This design was run with modified .lib files in place of the original ASAP7 PDK's. Gate delays, capacitances and power were changed (see the excerpt below), so these are not the results of the original ASAP7. The PDK's .lef, .gds and wire RC files are unchanged.

## config.mk

```make
export PLATFORM = asap7
export DESIGN_NAME = wb_ctrl_flat
export DESIGN_NICKNAME = d
export VERILOG_FILES = /design/src/rtl/wb_ctrl_if.sv /design/src/rtl/wb_ctrl.sv /design/src/flat_wrapper.sv
export SDC_FILE = /design/constraint.sdc
export NUM_CORES = 1
export LEC_CHECK = 0
export BUFFER_PORTS_ARGS = -buffer_cell BUFx2_ASAP7_75t_R
export CORE_MARGIN = 2
export CORE_UTILIZATION = 59
export CORNER = TC
export DETAILED_ROUTE_END_ITERATION = 12
export GPL_ROUTABILITY_DRIVEN = 0
export PLACE_DENSITY = 0.9
export SLEW_MARGIN = 5
export SYNTH_ARGS = -nofsm -noshare
export SYNTH_HDL_FRONTEND = slang
export SYNTH_SLANG_ARGS = --single-unit
export TC_NLDM_LIB_FILES = /design/modified/asap7sc7p5t_AO_RVT_TT_nldm_211120.lib /design/modified/asap7sc7p5t_INVBUF_RVT_TT_nldm_220122.lib /design/modified/asap7sc7p5t_OA_RVT_TT_nldm_211120.lib /design/modified/asap7sc7p5t_SIMPLE_RVT_TT_nldm_211120.lib /design/modified/asap7sc7p5t_SEQ_RVT_TT_nldm_220123.lib
```

## constraint.sdc

```tcl
# times in ps, capacitances in fF
create_clock -name clk -period 255 [get_ports clk]
set_input_delay 25.5 -clock clk [delete_from_list [all_inputs] [get_ports clk]]
set_output_delay 25.5 -clock clk [all_outputs]
set_load 0.5 [all_outputs]
```

## src/rtl/wb_ctrl_if.sv

```systemverilog
// Bundle of the wb_ctrl source, load-return and register-file write signals.
// The master side drives the ALU/load/memory inputs; the slave side is the controller.
interface wb_ctrl_if #(
    parameter int pw = 4
) ();
    logic              alu_vld;
    logic [pw-1:0]     alu_dst;
    logic [7:0]        alu_dat;
    logic              ld_issue;
    logic [pw-1:0]     ld_dst;
    logic              mem_vld;
    logic [7:0]        mem_dat;
    logic              wr_en;
    logic [pw-1:0]     wr_addr;
    logic [7:0]        wr_dat;
    logic              stall;
    logic [2**pw-1:0]  pend;
    logic              ld_timeout;
    // 1 while the controller is waiting on a load return
    logic              dbg_state;

    // Handshake: alu_vld / ld_issue are taken in any cycle where stall=0;
    // while stall=1 nothing is taken and upstream holds its inputs unchanged.
    modport master (
        output alu_vld, alu_dst, alu_dat, ld_issue, ld_dst, mem_vld, mem_dat,
        input  wr_en, wr_addr, wr_dat, stall, pend, ld_timeout, dbg_state
    );

    modport slave (
        input  alu_vld, alu_dst, alu_dat, ld_issue, ld_dst, mem_vld, mem_dat,
        output wr_en, wr_addr, wr_dat, stall, pend, ld_timeout, dbg_state
    );
endinterface

```

## src/rtl/wb_ctrl.sv

```systemverilog
// Register-file write-back controller: merges ALU results with a single
// outstanding memory load, with a one-entry skid buffer and a load timeout.
module wb_ctrl #(
    parameter int pw      = 4,
    parameter int TIMEOUT = 15
) (
    input  logic      clk,
    input  logic      reset,
    wb_ctrl_if.slave  bus
);
    localparam int nreg = 2**pw;
    localparam int cw   = (TIMEOUT < 2) ? 1 : $clog2(TIMEOUT);

    typedef enum logic {
        IDLE    = 1'b0,
        LD_WAIT = 1'b1
    } state_t;

    state_t            state;
    logic [pw-1:0]     ld_dst_q;
    logic [cw-1:0]     wait_cnt;
    logic [nreg-1:0]   pend_q;
    logic              timeout_q;
    logic              skid_full;
    logic [pw-1:0]     skid_addr;
    logic [7:0]        skid_dat;
    logic              wr_en_q;
    logic [pw-1:0]     wr_addr_q;
    logic [7:0]        wr_dat_q;

    logic stall;
    logic alu_acc;
    logic ld_acc;
    logic ld_ret;
    logic ld_expire;

    // A held skid entry blocks everything so it drains before any new ALU result.
    assign stall = skid_full
                 | (bus.ld_issue & (state == LD_WAIT))
                 | (bus.alu_vld & pend_q[bus.alu_dst]);

    assign alu_acc   = bus.alu_vld & ~stall;
    assign ld_acc    = bus.ld_issue & ~stall;
    assign ld_ret    = (state == LD_WAIT) & bus.mem_vld;
    assign ld_expire = (state == LD_WAIT) & ~bus.mem_vld & (wait_cnt == cw'(TIMEOUT - 1));

    always_ff @(posedge clk or posedge reset) begin
        if (reset) begin
            state     <= IDLE;
            ld_dst_q  <= '0;
            wait_cnt  <= '0;
            pend_q    <= '0;
            timeout_q <= 1'b0;
            skid_full <= 1'b0;
            skid_addr <= '0;
            skid_dat  <= '0;
            wr_en_q   <= 1'b0;
            wr_addr_q <= '0;
            wr_dat_q  <= '0;
        end else begin
            wr_en_q <= 1'b0;

            // Write port priority: load return, then skid drain, then a fresh ALU result.
            if (ld_ret) begin
                wr_en_q   <= 1'b1;
                wr_addr_q <= ld_dst_q;
                wr_dat_q  <= bus.mem_dat;
                if (alu_acc) begin
                    skid_full <= 1'b1;
                    skid_addr <= bus.alu_dst;
                    skid_dat  <= bus.alu_dat;
                end
            end else if (skid_full) begin
                wr_en_q   <= 1'b1;
                wr_addr_q <= skid_addr;
                wr_dat_q  <= skid_dat;
                skid_full <= 1'b0;
            end else if (alu_acc) begin
                wr_en_q   <= 1'b1;
                wr_addr_q <= bus.alu_dst;
                wr_dat_q  <= bus.alu_dat;
            end

            case (state)
                IDLE: begin
                    if (ld_acc) begin
                        ld_dst_q             <= bus.ld_dst;
                        pend_q[bus.ld_dst]   <= 1'b1;
                        wait_cnt             <= '0;
                        state                <= LD_WAIT;
                    end
                end
                LD_WAIT: begin
                    if (ld_ret) begin
                        pend_q[ld_dst_q] <= 1'b0;
                        state            <= IDLE;
                    end else if (ld_expire) begin
                        pend_q[ld_dst_q] <= 1'b0;
                        timeout_q        <= 1'b1;
                        state            <= IDLE;
                    end else begin
                        wait_cnt <= wait_cnt + 1'b1;
                    end
                end
                default: state <= IDLE;
            endcase
        end
    end

    assign bus.stall      = stall;
    assign bus.wr_en      = wr_en_q;
    assign bus.wr_addr    = wr_addr_q;
    assign bus.wr_dat     = wr_dat_q;
    assign bus.pend       = pend_q;
    assign bus.ld_timeout = timeout_q;
    assign bus.dbg_state  = (state == LD_WAIT);

endmodule

```

## src/flat_wrapper.sv

```systemverilog
// flat-port wrapper written by rule: the top's interface ports become plain ports
module wb_ctrl_flat 
#(
    parameter int pw      = 4,
    parameter int TIMEOUT = 15
)
  (clk, reset, bus_alu_vld, bus_alu_dst, bus_alu_dat, bus_ld_issue, bus_ld_dst, bus_mem_vld, bus_mem_dat, bus_wr_en, bus_wr_addr, bus_wr_dat, bus_stall, bus_pend, bus_ld_timeout, bus_dbg_state);
  wb_ctrl_if #(.pw(pw)) bus_i ();
  input  logic clk;
  input  logic reset;
  input wire logic [$bits(bus_i.alu_vld)-1:0] bus_alu_vld;
  input wire logic [$bits(bus_i.alu_dst)-1:0] bus_alu_dst;
  input wire logic [$bits(bus_i.alu_dat)-1:0] bus_alu_dat;
  input wire logic [$bits(bus_i.ld_issue)-1:0] bus_ld_issue;
  input wire logic [$bits(bus_i.ld_dst)-1:0] bus_ld_dst;
  input wire logic [$bits(bus_i.mem_vld)-1:0] bus_mem_vld;
  input wire logic [$bits(bus_i.mem_dat)-1:0] bus_mem_dat;
  output wire logic [$bits(bus_i.wr_en)-1:0] bus_wr_en;
  output wire logic [$bits(bus_i.wr_addr)-1:0] bus_wr_addr;
  output wire logic [$bits(bus_i.wr_dat)-1:0] bus_wr_dat;
  output wire logic [$bits(bus_i.stall)-1:0] bus_stall;
  output wire logic [$bits(bus_i.pend)-1:0] bus_pend;
  output wire logic [$bits(bus_i.ld_timeout)-1:0] bus_ld_timeout;
  output wire logic [$bits(bus_i.dbg_state)-1:0] bus_dbg_state;
  assign bus_i.alu_vld = bus_alu_vld;
  assign bus_i.alu_dst = bus_alu_dst;
  assign bus_i.alu_dat = bus_alu_dat;
  assign bus_i.ld_issue = bus_ld_issue;
  assign bus_i.ld_dst = bus_ld_dst;
  assign bus_i.mem_vld = bus_mem_vld;
  assign bus_i.mem_dat = bus_mem_dat;
  assign bus_wr_en = bus_i.wr_en;
  assign bus_wr_addr = bus_i.wr_addr;
  assign bus_wr_dat = bus_i.wr_dat;
  assign bus_stall = bus_i.stall;
  assign bus_pend = bus_i.pend;
  assign bus_ld_timeout = bus_i.ld_timeout;
  assign bus_dbg_state = bus_i.dbg_state;
  wb_ctrl #(.pw(pw), .TIMEOUT(TIMEOUT)) u_core (.clk(clk), .reset(reset), .bus(bus_i));
endmodule
```

## asap7_excerpts/config.mk

```make
# From asap7/config.mk (excerpt)
# A value set with ?= is a default, which the design's own settings replace.
export DONT_USE_CELLS          = *x1p*_ASAP7* *xp*_ASAP7*
export DONT_USE_CELLS          += SDF* ICG*
export MIN_ROUTING_LAYER       ?= M2
export MIN_CLK_ROUTING_LAYER   ?= M4
export MAX_ROUTING_LAYER       ?= M7
```

## asap7_excerpts/tech.lef

```lef
# From asap7/lef/asap7_tech_1x_201209.lef (excerpt)
LAYER M2
  TYPE ROUTING ;
  DIRECTION HORIZONTAL ;
  WIDTH 0.018 ;
  PITCH 0.045 0.036 ;
END M2
LAYER M3
  TYPE ROUTING ;
  DIRECTION VERTICAL ;
  PITCH 0.036 ;
  WIDTH 0.018 ;
END M3
LAYER M4
  TYPE ROUTING ;
  DIRECTION HORIZONTAL ;
  PITCH 0.048 ;
  WIDTH 0.024 ;
END M4
LAYER M5
  TYPE ROUTING ;
  DIRECTION VERTICAL ;
  PITCH 0.048 ;
  WIDTH 0.024 ;
END M5
LAYER M6
  TYPE ROUTING ;
  DIRECTION HORIZONTAL ;
  PITCH 0.064 ;
  WIDTH 0.032 ;
END M6
LAYER M7
  TYPE ROUTING ;
  DIRECTION VERTICAL ;
  PITCH 0.064 ;
  WIDTH 0.032 ;
  TYPE ROUTING ;
  DIRECTION VERTICAL ;
END M7
# From asap7/lef/asap7sc7p5t_28_R_1x_220121a.lef (excerpt)
SITE asap7sc7p5t
  CLASS CORE ;
  SIZE 0.054 BY 0.270 ;
END asap7sc7p5t
```

## asap7_excerpts/setRC.tcl

```tcl
# From asap7/setRC.tcl (excerpt)
# kohm/um and fF/um, for estimates until the routed wires are extracted.
set_layer_rc -layer M2 -resistance 4.62311E-02 -capacitance 1.84542E-01
set_layer_rc -layer M3 -resistance 3.63251E-02 -capacitance 1.53955E-01
set_layer_rc -layer M4 -resistance 2.03083E-02 -capacitance 1.89434E-01
set_layer_rc -layer M5 -resistance 1.93005E-02 -capacitance 1.71593E-01
set_layer_rc -layer M6 -resistance 1.18619E-02 -capacitance 1.76146E-01
set_layer_rc -layer M7 -resistance 1.25311E-02 -capacitance 1.47030E-01
set_wire_rc -signal -resistance 3.23151E-02 -capacitance 1.73323E-01
set_wire_rc -clock -resistance 5.13971E-02 -capacitance 1.44549E-01
```

## asap7_excerpts/modified/cells.lib

```liberty
/* modified .lib (not the original values) */
/* Excerpt of the modified library that the flow read. It holds, for a selection of cell families,
   the type with the most instances after synthesis (run 1). It also covers part of the worst setup
   path after layout (run 1). Some of that path's arcs have their delay table, with only the index
   points near the path's slews and loads. Where several tables fit an arc's edges, the slowest sets
   its delay; tables that set no delay on this path are left out. The other tables are samples, cut
   to their first index points. Units and nominal conditions, the same in each file, are given once.
   Everything else is left out. */
/* /design/modified/asap7sc7p5t_AO_RVT_TT_nldm_211120.lib (modified) */
library (asap7sc7p5t_AO_RVT_TT_nldm_211120) {
  delay_model : table_lookup;
  capacitive_load_unit (1,ff);
  leakage_power_unit : "1pW";
  time_unit : "1ps";
  voltage_unit : "1V";
  input_threshold_pct_fall : 50;
  input_threshold_pct_rise : 50;
  nom_voltage : 0.7;
  output_threshold_pct_fall : 50;
  output_threshold_pct_rise : 50;
  slew_lower_threshold_pct_fall : 10;
  slew_lower_threshold_pct_rise : 10;
  slew_upper_threshold_pct_fall : 90;
  slew_upper_threshold_pct_rise : 90;
  lu_table_template (delay_template_7x7_x1) {
    variable_1 : input_net_transition;
    variable_2 : total_output_net_capacitance;
  }
  cell (AO21x1_ASAP7_75t_R) {
    area : 0.08748;
    leakage_power () {
      value : 121.333;
    }
    pin (Y) {
      direction : output;
      function : "(A1 * A2) + (B)";
      max_capacitance : 46.08;
      timing () {
        related_pin : "A1";
        timing_sense : positive_unate;
        timing_type : combinational;
        cell_rise (delay_template_7x7_x1) {
          index_1 ("5, 10, 20");
          index_2 ("0.72, 1.44, 2.88");
          values ( \
            "8.41425, 10.0657, 13.0667", \
            "8.97335, 10.6241, 13.6222", \
            "10.0003, 11.6528, 14.6571" \
          );
        }
      }
    }
    pin (A1) {
      direction : input;
      capacitance : 0.378097;
    }
    pin (A2) {
      direction : input;
      capacitance : 0.387614;
    }
    pin (B) {
      direction : input;
      capacitance : 0.388101;
    }
  }
}
/* /design/modified/asap7sc7p5t_INVBUF_RVT_TT_nldm_220122.lib (modified) */
library (asap7sc7p5t_INVBUF_RVT_TT_nldm_211120) {
  lu_table_template (delay_template_7x7_x1) {
    variable_1 : input_net_transition;
    variable_2 : total_output_net_capacitance;
  }
  cell (BUFx2_ASAP7_75t_R) {
    area : 0.0729;
    leakage_power () {
      value : 79.1271;
    }
    pin (Y) {
      direction : output;
      function : "A";
      max_capacitance : 92.16;
      timing () {
        related_pin : "A";
        timing_sense : positive_unate;
        timing_type : combinational;
        cell_rise (delay_template_7x7_x1) {
          index_1 ("5, 10");
          index_2 ("1.44, 2.88");
          values ( \
            "16.1108, 19.265", \
            "17.8019, 20.8899" \
          );
        }
      }
    }
    pin (A) {
      direction : input;
      capacitance : 0.390024;
    }
  }
  cell (INVx1_ASAP7_75t_R) {
    area : 0.04374;
    leakage_power () {
      value : 28.1373;
    }
    pin (Y) {
      direction : output;
      function : "!A";
      max_capacitance : 46.08;
      timing () {
        related_pin : "A";
        timing_sense : negative_unate;
        timing_type : combinational;
        cell_rise (delay_template_7x7_x1) {
          index_1 ("5, 10");
          index_2 ("0.72, 1.44, 2.88");
          values ( \
            "4.76593, 6.79046, 10.7471", \
            "6.00256, 8.01497, 11.9459" \
          );
        }
      }
    }
    pin (A) {
      direction : input;
      capacitance : 0.588932;
    }
  }
}
/* /design/modified/asap7sc7p5t_OA_RVT_TT_nldm_211120.lib (modified) */
library (asap7sc7p5t_OA_RVT_TT_nldm_211120) {
  lu_table_template (delay_template_7x7_x1) {
    variable_1 : input_net_transition;
    variable_2 : total_output_net_capacitance;
  }
  power_lut_template (power_template_7x7_x1) {
    variable_1 : input_transition_time;
    variable_2 : total_output_net_capacitance;
  }
  cell (OA211x2_ASAP7_75t_R) {
    area : 0.11664;
    leakage_power () {
      value : 158.446;
    }
    pin (Y) {
      direction : output;
      function : "(A1 * B * C) + (A2 * B * C)";
      max_capacitance : 92.16;
      timing () {
        related_pin : "B";
        timing_sense : positive_unate;
        timing_type : combinational;
        when : "(A1 * !A2 * C)";
        cell_rise (delay_template_7x7_x1) {
          index_1 ("5, 10, 20, 40");
          index_2 ("1.44, 2.88, 5.76");
          values ( \
            "17.4732, 20.1683, 24.6654", \
            "18.3037, 20.996, 25.4956", \
            "19.8584, 22.5494, 27.0446", \
            "22.9289, 25.5703, 30.091" \
          );
        }
      }
      internal_power () {
        related_pin : "C";
        when : "(!A1 * A2 * B)";
        rise_power (power_template_7x7_x1) {
          index_1 ("5, 10");
          index_2 ("1.44, 2.88");
          values ( \
            "0.160557, 0.165831", \
            "0.158875, 0.164268" \
          );
        }
      }
    }
    pin (A1) {
      direction : input;
      capacitance : 0.458806;
    }
    pin (A2) {
      direction : input;
      capacitance : 0.485894;
    }
    pin (B) {
      direction : input;
      capacitance : 0.370183;
    }
    pin (C) {
      direction : input;
      capacitance : 0.380187;
    }
  }
}
/* /design/modified/asap7sc7p5t_SIMPLE_RVT_TT_nldm_211120.lib (modified) */
library (asap7sc7p5t_SIMPLE_RVT_TT_nldm_211120) {
  lu_table_template (delay_template_7x7_x1) {
    variable_1 : input_net_transition;
    variable_2 : total_output_net_capacitance;
  }
  power_lut_template (power_template_7x7_x1) {
    variable_1 : input_transition_time;
    variable_2 : total_output_net_capacitance;
  }
  cell (AND3x1_ASAP7_75t_R) {
    area : 0.08748;
    leakage_power () {
      value : 79.6004;
    }
    pin (Y) {
      direction : output;
      function : "(A * B * C)";
      max_capacitance : 46.08;
    }
    pin (A) {
      direction : input;
      capacitance : 0.477702;
    }
    pin (B) {
      direction : input;
      capacitance : 0.447942;
    }
    pin (C) {
      direction : input;
      capacitance : 0.447355;
    }
  }
  cell (AND4x2_ASAP7_75t_R) {
    area : 0.11664;
    pin (Y) {
      direction : output;
      function : "(A * B * C * D)";
      max_capacitance : 92.16;
      timing () {
        related_pin : "D";
        timing_sense : positive_unate;
        timing_type : combinational;
        cell_rise (delay_template_7x7_x1) {
          index_1 ("10, 20");
          index_2 ("2.88, 5.76");
          values ( \
            "37.3738, 44.2733", \
            "38.8047, 45.7076" \
          );
        }
      }
    }
    pin (A) {
      direction : input;
      capacitance : 0.481223;
    }
    pin (B) {
      direction : input;
      capacitance : 0.446436;
    }
    pin (C) {
      direction : input;
      capacitance : 0.444433;
    }
    pin (D) {
      direction : input;
      capacitance : 0.458311;
    }
  }
  cell (NAND2x1_ASAP7_75t_R) {
    area : 0.08748;
    leakage_power () {
      value : 78.4625;
    }
    pin (Y) {
      direction : output;
      function : "(!A) + (!B)";
      max_capacitance : 46.08;
      timing () {
        related_pin : "B";
        timing_sense : negative_unate;
        timing_type : combinational;
        cell_rise (delay_template_7x7_x1) {
          index_1 ("20, 40");
          index_2 ("0.72, 1.44, 2.88");
          values ( \
            "9.1828, 11.5781, 15.6295", \
            "12.2654, 15.5335, 20.6215" \
          );
        }
      }
      internal_power () {
        related_pin : "B";
        rise_power (power_template_7x7_x1) {
          index_1 ("5, 10");
          index_2 ("0.72, 1.44, 2.88");
          values ( \
            "0.232674, 0.24193, 0.249426", \
            "0.22352, 0.230772, 0.23916" \
          );
        }
      }
    }
    pin (A) {
      direction : input;
      capacitance : 0.683226;
    }
    pin (B) {
      direction : input;
      capacitance : 0.683328;
    }
  }
  cell (NOR2x1_ASAP7_75t_R) {
    area : 0.08748;
    leakage_power () {
      value : 54.9821;
    }
    pin (Y) {
      direction : output;
      function : "(!A * !B)";
      max_capacitance : 46.08;
    }
    pin (A) {
      direction : input;
      capacitance : 0.921251;
    }
    pin (B) {
      direction : input;
      capacitance : 0.935806;
    }
  }
  cell (NOR2x2_ASAP7_75t_R) {
    area : 0.1458;
    pin (Y) {
      direction : output;
      function : "(!A * !B)";
      max_capacitance : 92.16;
      timing () {
        related_pin : "A";
        timing_sense : negative_unate;
        timing_type : combinational;
        cell_fall (delay_template_7x7_x1) {
          index_1 ("20, 40");
          index_2 ("1.44, 2.88");
          values ( \
            "8.28776, 10.0199", \
            "11.0123, 13.3653" \
          );
        }
      }
    }
    pin (A) {
      direction : input;
      capacitance : 1.77633;
    }
    pin (B) {
      direction : input;
      capacitance : 1.88676;
    }
  }
  cell (OR3x1_ASAP7_75t_R) {
    area : 0.08748;
    pin (Y) {
      direction : output;
      function : "(A) + (B) + (C)";
      max_capacitance : 46.08;
      timing () {
        related_pin : "B";
        timing_sense : positive_unate;
        timing_type : combinational;
        cell_rise (delay_template_7x7_x1) {
          index_1 ("5, 10");
          index_2 ("0.72, 1.44");
          values ( \
            "13.42, 16.4015", \
            "15.0971, 18.0736" \
          );
        }
      }
    }
    pin (A) {
      direction : input;
      capacitance : 0.520528;
    }
    pin (B) {
      direction : input;
      capacitance : 0.486695;
    }
    pin (C) {
      direction : input;
      capacitance : 0.486946;
    }
  }
  cell (OR4x1_ASAP7_75t_R) {
    area : 0.10206;
    leakage_power () {
      value : 60.4023;
    }
    pin (Y) {
      direction : output;
      function : "(A) + (B) + (C) + (D)";
      max_capacitance : 46.08;
    }
    pin (A) {
      direction : input;
      capacitance : 0.524634;
    }
    pin (B) {
      direction : input;
      capacitance : 0.485632;
    }
    pin (C) {
      direction : input;
      capacitance : 0.482044;
    }
    pin (D) {
      direction : input;
      capacitance : 0.499164;
    }
  }
  cell (TIEHIx1_ASAP7_75t_R) {
    area : 0.04374;
    leakage_power () {
      value : 0.815455;
    }
    pin (H) {
      direction : output;
      function : "1";
    }
  }
}
/* /design/modified/asap7sc7p5t_SEQ_RVT_TT_nldm_220123.lib (modified) */
library (asap7sc7p5t_SEQ_RVT_TT_nldm_220123) {
  lu_table_template (delay_template_7x7) {
    variable_1 : input_net_transition;
    variable_2 : total_output_net_capacitance;
  }
  power_lut_template (passive_power_template_7x1) {
    variable_1 : input_transition_time;
  }
  cell (DFFASRHQNx1_ASAP7_75t_R) {
    area : 0.37908;
    leakage_power () {
      value : 155.82;
    }
    pin (QN) {
      direction : output;
      function : "IQN";
      max_capacitance : 46.08;
      timing () {
        related_pin : "CLK";
        timing_sense : non_unate;
        timing_type : rising_edge;
        cell_fall (delay_template_7x7) {
          index_1 ("40, 80, 160");
          index_2 ("0.72, 1.44, 2.88");
          values ( \
            "46.652, 50.9726, 57.7007", \
            "52.7192, 57.0541, 63.7841", \
            "61.0567, 65.3588, 72.0793" \
          );
        }
      }
    }
    pin (CLK) {
      direction : input;
      capacitance : 0.384206;
      internal_power () {
        when : "(!D * !RESETN * !SETN * !QN)";
        rise_power (passive_power_template_7x1) {
          index_1 ("5, 10, 20");
          values ( \
            "0.248323, 0.24562, 0.241082" \
          );
        }
      }
    }
    pin (D) {
      direction : input;
      capacitance : 0.466194;
    }
    pin (RESETN) {
      direction : input;
      capacitance : 0.614026;
    }
    pin (SETN) {
      direction : input;
      capacitance : 0.895944;
    }
    ff (IQN,IQNN) {
      clear : "!SETN";
      clocked_on : "CLK";
      next_state : "!D";
      preset : "!RESETN";
    }
  }
}
```

(results with the modified .lib)
**The excerpt's cells in the synthesized netlist (run 1)**

Cells by type:

| cell type | count | total area (um2) |
|---|---|---|
| INVx1 | 59 | 2.581 |
| DFFASRHQNx1 | 52 | 19.712 |
| NAND2x1 | 47 | 4.112 |
| OA211x2 | 40 | 4.666 |
| BUFx2 | 37 | 2.697 |
| OR4x1 | 35 | 3.572 |
| AO21x1 | 25 | 2.187 |
| AND3x1 | 11 | 0.962 |
| OR3x1 | 10 | 0.875 |
| NOR2x1 | 6 | 0.525 |
| AND4x2 | 2 | 0.233 |
| TIEHIx1 | 1 | 0.044 |
| other types (19) | 125 | 15.980 |
| all cells | 450 | 58.145 |

**Cell delays on the worst setup path of the routed design (run 1)**

Loads are pin plus wire capacitance. Wire resistance can move a delay away from a plain table lookup.

- Kind: register to output
- Launch clock arrival: 54.6 ps

Arcs:

| cell type | arc | transitions | wire delay to the input (ps) | slew at the input (ps) | fanout | load (fF) | cell delay (ps) |
|---|---|---|---|---|---|---|---|
| DFFASRHQNx1 | CLK -> QN | rise -> fall | 0.0 | 47.1 | 2 | 2.04 | 54.8 |
| NAND2x1 | B -> Y | fall -> rise | 0.3 | 24.4 | 1 | 0.50 | 9.1 |
| OA211x2 | B -> Y | rise -> rise | 0.0 | 14.0 | 1 | 0.71 | 17.5 |
| OR3x1 | B -> Y | rise -> rise | 0.1 | 7.8 | 2 | 1.21 | 16.3 |
| AND4x2 | D -> Y | rise -> rise | 0.1 | 13.7 | 2 | 2.90 | 37.8 |
| NOR2x2 | A -> Y | rise -> fall | 0.5 | 21.3 | 2 | 1.62 | 8.6 |
| NAND2x1 | A -> Y | fall -> rise | 0.2 | 8.4 | 1 | 0.52 | 7.4 |
| BUFx2 | A -> Y | rise -> rise | 0.0 | 7.9 | 1 | 0.75 | 15.6 |

- Data arrival time: 223.0 ps
- Required time: 229.5 ps
- Path slack: 6.5 ps

(results with the modified .lib)
==> out/qor.log, run 1 <==
qor: timing.worst_hold_slack 2.94 ps
qor: drt.dr.pass1.iters 4
qor: synthesis.ys.flop_type DFFASRHQNx1
qor: synthesis.synth_area 58.1 um^2
qor: synthesis.synth-compound-area-share 27.5%
qor: drt.detail_route.iter0.violations 114
qor: clocking.numClockSinks 52
qor: timing.final-hold-violation-count 0
qor: critical_path.count_of_cell_instances_traversed_by_the_critical_path 7
qor: critical_path.crit_chain NAND2x1 > OA211x2 > OR3x1 > AND4x2 > NOR2x2 > NAND2x1 > BUFx2
qor: layout.drive_above_1_share 39.2%
qor: pwr.leakage 35.6 nW
qor: die.placementRows 36
qor: global_routing.first_global_vias 4,550
qor: pwr.power.total 1.30 mW
qor: timing.tightest_slew 149 ps
qor: timing.finalSetupViolCount 0
qor: drt.route.detailed.wl_per_inst 2.32 um
qor: drt.detail-route-antenna-nets 0
qor: critical_path.path_max_fanout 2
qor: clocking.cts_inserted_buffers 5
qor: die.die_h 13.9 um
qor: global_routing.grtUsageTotal 8.84%
qor: layout.layout.nets 592
qor: synthesis.async_reset_ff_share 100%
qor: critical_path.reg2reg_from u_core.bus.pend[1]$_DFFE_PP0P_
qor: pwr.irDropWorstVdd 6.35 mV
qor: synthesis.yosys_warnings 1
qor: layout.antenna_cells_inserted 0
qor: synthesis.synth_xor_area_share 0%
qor: critical_path.cell_occurring_most_often_along_the_worst_timing_path NAND2x1
qor: timing.finalCritPeriodShare 97.5%
qor: placed_design.io_buffer_count 60
qor: placed_design.placed_cell_area 63.6 um^2
qor: global_routing.grt_remaining_overflow 0
qor: placed_design.detailedPlace.worstSlack 12.0 ps
qor: synthesis.synth_top_area_share 33.9%
qor: clocking.worstSkewPairLatency 55 ps
qor: layout.area_growth_syn_to_layout 14.9%
qor: synthesis.synth_cell_types 31
qor: timing.skew 7.04 ps
qor: critical_path.worst_setup_path_end_kind output port
qor: synthesis.synth_area_leaders DFFASRHQNx1 34%, OA211x2 8.0%, NAND2x1 7.1%
qor: timing.setup-tns-final 0 ps
qor: layout.fin_util 69.9%
qor: critical_path.timing.reg2reg.worst_path_depth 8
qor: timing.max-slew-margin-rel 53.3%
qor: clocking.clock_tree.root_cell BUFx2
qor: synthesis.synth_sequential_area_ratio 33.9%
qor: critical_path.slowest_delay 55 ps
qor: timing.final_critical_path_time_including_i_o_delays_and_setup 249 ps
qor: critical_path.setup.worst_path.class reg -> out
qor: critical_path.crit_arrival 223 ps
qor: synthesis.share_of_synthesized_cell_area_in_and_or_nand_and_nor_gates 24.1%
qor: worst_hold_path.min-delay-path-class in -> async
qor: synthesis.post_synth.cell_area_avg 0.129 um^2
qor: timing.finalMaxSlewViolations 0
qor: synthesis.synth.ff_latch_count 52
qor: drt.num_vias 5,110
qor: clocking.worst_setup_hold_path_clk_slew 47 ps
qor: placed_design.dp.final_hpwl 1090 um
qor: die.coreArea 95.5 um^2
qor: layout.final_cell_count_no_fill 636
qor: clocking.cts_max_level 2
qor: pwr.power_per_cell_area 19,400 nW/um^2
qor: layout.fin_area 66.8 um^2
qor: flow_run.max-cap-violations 0
qor: die.starting_density_of_the_core 60.9%
qor: die.die_area 194 um^2
qor: clocking.tritoncts built
qor: synthesis.synthCells 450
qor: synthesis.post_synth_fa_ha_maj_area_fraction 0%
qor: drt.detail_route.wirelength 1480 um
qor: critical_path.timing.reg2reg.setup_slack 9 ps
qor: die.pin_count 61
qor: synthesis.cell_taking_the_most_area_after_synthesis DFFASRHQNx1
qor: drt.vias_per_cell 8.03
qor: synthesis.synth_comb_area_leader compound AO/OA/AOI/OAI gates
qor: critical_path.critPathSlowestCell DFFASRHQNx1
qor: drt.drt_drc_violations_left 0
qor: critical_path.worstPathRequired 230 ps
qor: critical_path.cp_buf_inv_count 1
qor: critical_path.critPathTopFamily simple AND/OR/NAND/NOR gates
qor: critical_path.worst_setup_sp_type flip-flop
qor: timing.fmaxAchievable 4020 MHz
qor: die.die_w 13.9 um
qor: placed_design.dpl.cell_count 602
qor: global_routing.grt_first_pass_wirelength 2280 um
qor: global_routing.grt_max_degree 29
qor: timing.postLayoutSetupSlackWorst 6.49 ps
qor: run_status.outcome finished clean
qor: critical_path.reg2reg_to u_core.bus.pend[5]$_DFFE_PP0P_
qor: clocking.cts.path.max_buffers 2
[cell type report]
cell class | count | area (um^2)
fill | 488 | 28.7
tie | 52 | 2.27
inverter | 59 | 2.64
clock buffer | 6 | 0.802
clock inverter | 2 | 0.219
sequential | 52 | 19.7
timing repair buffer | 112 | 9.00
multi-input combinational | 281 | 30.1
tap | 72 | 2.10
[cells in the final DEF (no fill, tap or decap)]
cell type	netlist	final
OA21x2	25	25
BUFx24	0	1
AO21x1	25	25
BUFx6f	16	4
AOI221x1	1	1
AO32x1	3	3
AO221x1	3	3
BUFx2	37	76
NOR2x2	0	1
OR4x1	35	35
OR2x2	3	3
NAND2x1	47	47
AND4x1	6	6
OR3x1	10	10
INVx1	59	55
AND5x1	3	3
OA211x2	40	40
NAND3x1	2	2
AND3x1	11	11
OAI21x1	7	7
AOI21x1	6	6
AO22x1	2	2
OA222x2	16	16
OAI22x1	7	7
TIEHIx1	1	52
AND4x2	2	2
INVx6	0	1
NOR3x1	1	1
OR5x1	10	10
AND2x2	10	10
BUFx3	0	37
DFFASRHQNx1	52	52
INVx5	0	1
NOR2x1	6	5
INVx2	0	4
[synth_stat cells, types with 3 or more instances]
master       number
INVx1            59
DFFASRHQNx1      52
NAND2x1          47
OA211x2          40
BUFx2            37
OR4x1            35
AO21x1           25
OA21x2           25
BUFx6f           16
OA222x2          16
AND3x1           11
AND2x2           10
OR3x1            10
OR5x1            10
OAI21x1           7
OAI22x1           7
AND4x1            6
AOI21x1           6
NOR2x1            6
AND5x1            3
AO221x1           3
AO32x1            3
OR2x2             3
[logic make-up (layout without fill, tap and decap cells)]
kind of cell           after synthesis  after routing
buffers and inverters              116            179
AOI/OAI and AO/OA                  135            135
DFF                                 52             52
other                                1             52
and+or+nand+nor                    146            146
[flip-flops by register name, indices dropped and copies added, names as in the netlist]
signal,count
u_core.bus.wr_en,1
u_core.skid_full,1
u_core.skid_dat,8
u_core.skid_addr,4
u_core.ld_dst_q,4
u_core.bus.pend,16
u_core.bus.ld_timeout,1
u_core.bus.wr_dat,8
u_core.bus.dbg_state,1
u_core.bus.wr_addr,4
u_core.wait_cnt,4
[power by group]
part / switching [mW] / internal [mW]
Sequential: 0.0803 / 0.366
Clock: 0.0786 / 0.0592
Combinational: 0.323 / 0.390
Total: 0.482 / 0.816
[metal layers]
metal	part of all wire, %	routed length (um)	global-route usage [%]	vias up
M1	-	-	-	1801
M2	30	442	18.3	2722
M3	51	759	19.2	516
M4	14	211	2.62	71
M5	4.1	61	2.62	0
M6	0	0	0	0
M7	0	0	0	-
[worst max-delay path by stage]
stage | to | start | slack, ps
finish | bus_stall | u_core.bus.pend[1]$_DFFE_PP0P_ | 6
global route | bus_stall | u_core.bus.pend[15]$_DFFE_PP0P_ | -0.7
CTS | bus_stall | u_core.bus.pend[13]$_DFFE_PP0P_ | 7
detailed placement | u_core.bus.pend[3]$_DFFE_PP0P_ | bus_alu_dst[0] | 12
global placement | u_core.bus.pend[3]$_DFFE_PP0P_ | bus_alu_dst[0] | 18
floorplan | u_core.bus.pend[10]$_DFFE_PP0P_ | u_core.bus.pend[7]$_DFFE_PP0P_ | 15
[timing repair]
item                                    CTS  global route
endpoints found under the hold margin    12             0
hold buffers                             11             0
endpoints found under the setup margin    1             1
setup buffers                            12             3
gates resized for setup                   4             1
pin swaps                                 2             6
Note: power is estimated with default switching activity, not from simulation.
==> run 2, diff against run 1 <==
Settings changed: SETUP_SLACK_MARGIN set to 50.0.
(results with the modified .lib)
==> out/qor.log, run 2 (synthesized netlist as in run 1, its figures left out) <==
qor: run_status.outcome finished clean
qor: die.pin_count 61 [unchanged]
qor: timing.max-slew-margin-rel 64.5% [+11 points]
qor: die.coreArea 95.5 um^2 [unchanged]
qor: timing.setup-tns-final 0 ps [unchanged]
qor: critical_path.worst_setup_path_end_kind flip-flop
qor: die.die_h 13.9 um [unchanged]
qor: die.die_w 13.9 um [unchanged]
qor: timing.final_critical_path_time_including_i_o_delays_and_setup 248 ps [-0.546 ps]
qor: timing.fmaxAchievable 4030 MHz [+0.22%]
qor: timing.tightest_slew 113 ps [-35.8 ps]
qor: clocking.clock_tree.root_cell BUFx2
qor: layout.drive_above_1_share 43.0% [+3.8 points]
qor: layout.fin_util 73.8% [+3.8 points]
qor: global_routing.grt_remaining_overflow 0 [unchanged]
qor: global_routing.first_global_vias 4,611 [+1.3%]
qor: pwr.irDropWorstVdd 5.63 mV [-11%]
qor: drt.detail-route-antenna-nets 0 [unchanged]
qor: layout.antenna_cells_inserted 0 [unchanged]
qor: layout.area_growth_syn_to_layout 21.2%
qor: global_routing.grt_first_pass_wirelength 2340 um [+2.8%]
qor: clocking.cts_max_level 2 [unchanged]
qor: pwr.power.total 1.29 mW [-0.63%]
qor: placed_design.io_buffer_count 60 [unchanged]
qor: critical_path.setup.worst_path.class reg -> reg
qor: layout.fin_area 70.5 um^2 [+5.5%]
qor: global_routing.grt_max_degree 34 [+17%]
qor: clocking.worstSkewPairLatency 53 ps [-2 ps]
qor: timing.finalSetupViolCount 0 [unchanged]
qor: timing.postLayoutSetupSlackWorst 7.04 ps [+0.546 ps]
qor: drt.num_vias 5,234 [+2.4%]
qor: worst_hold_path.min-delay-path-class in -> reg
qor: global_routing.grtUsageTotal 9.13% [+0.29 points]
qor: critical_path.worstPathRequired 308 ps [+78 ps]
qor: drt.detail_route.iter0.violations 141 [+24%]
qor: critical_path.worst_setup_sp_type flip-flop
qor: timing.skew 5.78 ps [-1.25 ps]
qor: critical_path.crit_arrival 301 ps [+77 ps]
qor: clocking.worst_setup_hold_path_clk_slew 42 ps [-5 ps]
qor: pwr.leakage 39.9 nW [+12%]
qor: die.placementRows 36 [unchanged]
qor: timing.finalCritPeriodShare 97.2% [-0.21 points]
qor: placed_design.detailedPlace.worstSlack 8.80 ps [-3.21 ps]
qor: pwr.power_per_cell_area 18,300 nW/um^2 [-5.8%]
qor: clocking.cts_inserted_buffers 5 [unchanged]
qor: timing.final-hold-violation-count 0 [unchanged]
qor: drt.route.detailed.wl_per_inst 2.39 um [+3.0%]
qor: layout.layout_commonest_cell BUFx2
qor: placed_design.placed_cell_area 62.6 um^2 [-1.5%]
qor: layout.most-common-layout-cells 76 x BUFx2, 55 x INVx1, 52 x DFFASRHQNx1, 52 x TIEHIx1, 48 x BUFx3
qor: clocking.tritoncts built
qor: clocking.cts.path.max_buffers 2 [unchanged]
qor: placed_design.dp.final_hpwl 1050 um [-3.4%]
qor: timing.finalMaxSlewViolations 0 [unchanged]
qor: die.starting_density_of_the_core 60.9% [unchanged]
qor: critical_path.path_max_fanout 11 [+9]
qor: clocking.numClockSinks 52 [unchanged]
qor: die.die_area 194 um^2 [unchanged]
qor: drt.drt_drc_violations_left 0 [unchanged]
qor: flow_run.max-cap-violations 0 [unchanged]
qor: drt.vias_per_cell 7.89 [-1.7%]
qor: timing.rsz0062_at_grt true
qor: drt.dr.pass1.iters 4 [unchanged]
qor: layout.layout.nets 619 [+4.6%]
qor: layout.largest_register_ff_count 16 [unchanged]
qor: drt.detail_route.wirelength 1580 um [+7.3%]
==> run 2: layer usage <==
metal	vias up	routed length, um	track usage [%]
M7	-	2	0.118
M6	2	1	0.0313
M5	4	41	1.56
M4	63	228	2.17
M3	551	829	20.2
M2	2756	480	19.9
M1	1858	-	-
==> run 2: critical path, cell delays in order (launching register included) <==
cell and delay (ps):
DFFASRHQNx1 53, NAND2x1 7, OA211x2 22, OR3x1 31
AND4x2 22, BUFx3 17, BUFx6f 17, BUFx12f 17
OR4x1 35, OA211x2 24
==> run 2: cell type report <==
class / instances / area (um^2)
flip-flops and latches: 52 / 19.7
inverters: 59 / 2.64
fillers: 430 / 25.0
multi-input cells: 282 / 30.5
repair buffers: 138 / 12.6
clock buffers: 6 / 0.481
tie cells: 52 / 2.27
clock inverters: 2 / 0.160
well taps: 72 / 2.10
==> run 2: metrics by stage <==
step           hold slack (ps)  std cells
2_1_floorplan             34.4        501
3_3_place_gp              35.2        592
3_5_place_dp              36.4        592
4_1_cts                  0.439        652
5_1_grt                   3.73        663
6_report                  6.07        663
==> run 2: path summary, 6_finish.rpt <==
kind | from | endpoint | slack, ps | depth (start not counted)
setup / recovery | u_core.bus.pend[7]$_DFFE_PP0P_ | u_core.bus.pend[8]$_DFFE_PP0P_ | 7 | 9
hold / removal | bus_alu_dst[2] | u_core.skid_addr[2]$_DFFE_PP0P_ | 6 | 4
setup reg to reg | u_core.bus.pend[7]$_DFFE_PP0P_ | u_core.bus.pend[8]$_DFFE_PP0P_ | 7 | 9
hold reg to reg | u_core.skid_addr[2]$_DFFE_PP0P_ | u_core.skid_addr[2]$_DFFE_PP0P_ | 34 | 1
max in group asynchronous | reset | u_core.bus.pend[0]$_DFFE_PP0P_ | 160 | 4
min in group asynchronous | reset | u_core.bus.wr_en$_DFF_PP0_ | 12 | 3
==> run 2: report_power, final <==
group | switching, mW | internal, mW
clock network | 0.0732 | 0.0287
logic | 0.329 | 0.420
registers | 0.0770 | 0.362
total | 0.479 | 0.811
==> run 2: timing repair <==
action,4_1_cts,5_1_grt
hold buffers,11,1
gates cloned,5,0
pin swaps,33,10
resized for setup,24,17
setup buffers,36,10
hold endpoints to repair,28,1
setup endpoints to repair,47,50
==> run 3, diff against run 2 <==
Settings changed: CORE_UTILIZATION 59 to 30, GPL_TIMING_DRIVEN set to 0, PLACE_DENSITY 0.9 to 0.56.
(results with the modified .lib)
==> out/qor.log, run 3 (synthesized netlist as in run 1, its figures left out) <==
qor: run_status.outcome finished, violations left
qor: run_status.violations negative setup slack
qor: layout.fin_util 40.2% [-34 points]
qor: layout.layout.nets 646 [+4.4%]
qor: die.die_h 17.9 um [+29%]
qor: drt.vias_per_cell 7.23 [-8.5%]
qor: die.placementRows 50 [+39%]
qor: critical_path.crit_arrival 316 ps [+15 ps]
qor: drt.dr.pass1.iters 4 [unchanged]
qor: layout.layout_commonest_cell BUFx2
qor: pwr.leakage 43.2 nW [+8.3%]
qor: critical_path.worst_setup_path_end_kind flip-flop
qor: flow_run.max-cap-violations 0 [unchanged]
qor: critical_path.path_max_fanout 5 [-6]
qor: drt.drt_drc_violations_left 0 [unchanged]
qor: timing.final_critical_path_time_including_i_o_delays_and_setup 262 ps [+14.2 ps]
qor: worst_hold_path.min-delay-path-class in -> reg
qor: die.die_area 321 um^2 [+66%]
qor: global_routing.grt_remaining_overflow 0 [unchanged]
qor: layout.largest_register_ff_count 16 [unchanged]
qor: layout.drive_above_1_share 45.0% [+2.0 points]
qor: critical_path.setup.worst_path.class reg -> reg
qor: critical_path.reg2reg_to u_core.bus.pend[15]$_DFFE_PP0P_
qor: pwr.irDropWorstVdd 3.89 mV [-31%]
qor: placed_design.dpl.cell_count 656 [+11%]
qor: pwr.comb_power_share 61.9% [+3.8 points]
qor: layout.final_cell_count_no_fill 718 [+8.3%]
qor: timing.postLayoutSetupSlackWorst -7.20 ps [-14.2 ps]
qor: clocking.cts_inserted_buffers 5 [unchanged]
qor: drt.detail_route.wirelength 1670 um [+5.7%]
qor: drt.route.detailed.wl_per_inst 2.33 um [-2.4%]
qor: critical_path.cell_occurring_most_often_along_the_worst_timing_path BUFx6f
qor: pwr.power_per_cell_area 18,700 nW/um^2 [+2.2%]
qor: layout.area_growth_syn_to_layout 29.1%
qor: placed_design.placed_cell_area 67.6 um^2 [+7.9%]
qor: timing.final-hold-violation-count 0 [unchanged]
qor: worst_hold_path.min_to u_core.skid_addr[2]$_DFFE_PP0P_
qor: placed_design.io_buffer_count 55 [-8.3%]
qor: pwr.swShare 35.3% [-1.9 points]
qor: timing.skew 3.78 ps [-2.00 ps]
qor: clocking.worstSkewPairLatency 55 ps [+3 ps]
qor: clocking.cts_max_level 2 [unchanged]
qor: timing.max-slew-margin-rel 67.0% [+2.5 points]
qor: timing.tightest_slew 106 ps [-7.95 ps]
qor: global_routing.grt_max_degree 53 [+56%]
qor: timing.finalMaxSlewViolations 0 [unchanged]
qor: timing.setup-tns-final -86.2 ps [-86.2 ps]
qor: layout.fin_area 75.0 um^2 [+6.5%]
qor: clocking.tritoncts built
qor: placed_design.dp.final_hpwl 1220 um [+16%]
qor: timing.finalSetupViolCount 18 [+18]
qor: critical_path.slowest_delay 44 ps [-9 ps]
qor: global_routing.grtUsageTotal 6.13% [-3.0 points]
qor: pwr.net-switching-power 0.495 mW [+3.4%]
qor: die.die_w 17.9 um [+29%]
qor: critical_path.critPathSlowestCell DFFASRHQNx1
qor: die.starting_density_of_the_core 31.2% [-30 points]
qor: critical_path.cp_buf_inv_count 5 [+2]
qor: global_routing.grt_first_pass_wirelength 2530 um [+7.8%]
qor: die.pin_count 61 [unchanged]
qor: pwr.p_clk_share 8.1% [+0.2 points]
qor: timing.finalCritPeriodShare 103% [+5.6 points]
qor: critical_path.crit_chain BUFx6f > NAND2x1 > OA211x2 > OR3x1 > AND4x2 > BUFx3 > BUFx6f > BUFx12f > OR4x1 > OA211x2 > BUFx6f
qor: critical_path.worst_setup_sp_type flip-flop
qor: timing.worst_hold_slack 8.37 ps [+2.30 ps]
qor: worst_hold_path.worstHoldPathCells 4 [unchanged]
qor: pwr.power.share.sequential 30.0% [-4.0 points]
qor: pwr.power.total 1.40 mW [+8.8%]
qor: drt.detail_route.iter0.violations 154 [+9.2%]
qor: clocking.clock_tree.root_cell BUFx4
qor: global_routing.first_global_vias 4,644 [+0.72%]
qor: drt.detail-route-antenna-nets 0 [unchanged]
qor: critical_path.critPathTopFamily simple AND/OR/NAND/NOR gates
qor: critical_path.timing.reg2reg.worst_path_depth 11 [+2]
qor: layout.antenna_cells_inserted 0 [unchanged]
qor: critical_path.reg2reg_from u_core.bus.pend[7]$_DFFE_PP0P_
qor: clocking.numClockSinks 52 [unchanged]
qor: critical_path.worstPathRequired 309 ps [about the same]
qor: clocking.worst_setup_hold_path_clk_slew 27 ps [-16 ps]
qor: clocking.cts.path.max_buffers 2 [unchanged]
qor: die.coreArea 187 um^2 [+95%]
qor: drt.num_vias 5,188 [-0.88%]
qor: layout.most-common-layout-cells 88 x BUFx2, 58 x INVx1, 52 x DFFASRHQNx1, 52 x TIEHIx1, 46 x NAND2x1
qor: timing.rsz0062_at_grt true
qor: worst_hold_path.worstHoldStart bus_alu_dst[2]
qor: pwr.power_report.internal_total 0.908 mW [+12%]
qor: timing.fmaxAchievable 3810 MHz [-5.4%]
qor: critical_path.timing.reg2reg.setup_slack -7 ps [-14 ps]
qor: placed_design.detailedPlace.worstSlack 4.63 ps [-4.17 ps]
==> run 3: worst min-delay path, delay by kind of cell <==
kind / cells / cell delay (ps)
buffers and inverters: 2 / 30
AO/OA/AOI/OAI: 2 / 20
==> run 3: per-layer routing <==
metal / global-route usage, % / wire [um] / part of all wire (%) / up-vias
M7: 0 / 0 / 0 / -
M6: 0 / 0 / 0 / 0
M5: 1.06 / 27 / 1.6 / 0
M4: 2.56 / 193 / 12 / 30
M3: 12.1 / 802 / 48 / 365
M2: 14.0 / 651 / 39 / 2885
M1: - / - / - / 1908
==> run 3: layout make-up <==
type                            instances  area, um^2
Timing Repair Buffer                  109        9.51
Buffer                                 57        6.88
Clock buffer                            5       0.510
Sequential cell                        52        19.7
Tie cell                               52        2.27
Multi-Input combinational cell        281        30.4
Fill cell                             979         112
Inverter                               59        2.60
Tap cell                              100        2.92
Clock inverter                          3       0.219
==> run 3: worst max-delay path by stage <==
stage                              startpoint                              end  slack, ps  cells after the start
6_report       u_core.bus.pend[7]$_DFFE_PP0P_  u_core.bus.pend[15]$_DFFE_PP0P_         -7                     11
5_1_grt        u_core.bus.pend[7]$_DFFE_PP0P_                        bus_stall        -16                      9
4_1_cts        u_core.bus.pend[7]$_DFFE_PP0P_                        bus_stall         -8                      9
3_5_place_dp   u_core.wait_cnt[0]$_DFFE_PP0P_  u_core.bus.pend[11]$_DFFE_PP0P_          5                      8
3_3_place_gp   u_core.wait_cnt[0]$_DFFE_PP0P_  u_core.bus.pend[10]$_DFFE_PP0P_          5                      8
2_1_floorplan  u_core.bus.pend[7]$_DFFE_PP0P_   u_core.bus.pend[0]$_DFFE_PP0P_         22                      9
==> run 3: timing repair <==
item                                    4_1_cts  5_1_grt
gates resized for setup                      28       21
endpoints found under the setup margin       49       53
pin swaps                                    33       19
cloned                                        1        1
hold endpoints to repair                     10       14
setup buffers                                32        6
hold buffers                                 10        2
==> run 3: power by group through the flow <==
| stage | Sequential [mW] | Clock [mW] | Combinational, mW |
|---|---|---|---|
| final | 0.421 | 0.114 | 0.868 |
| after global routing | 0.428 | 0.123 | 0.912 |
| after CTS | 0.422 | 0.117 | 0.841 |
| after detailed placement | 0.448 | 0 | 0.750 |
| after global placement | 0.448 | 0 | 0.744 |
| after floorplan | 0.434 | 0 | 0.601 |
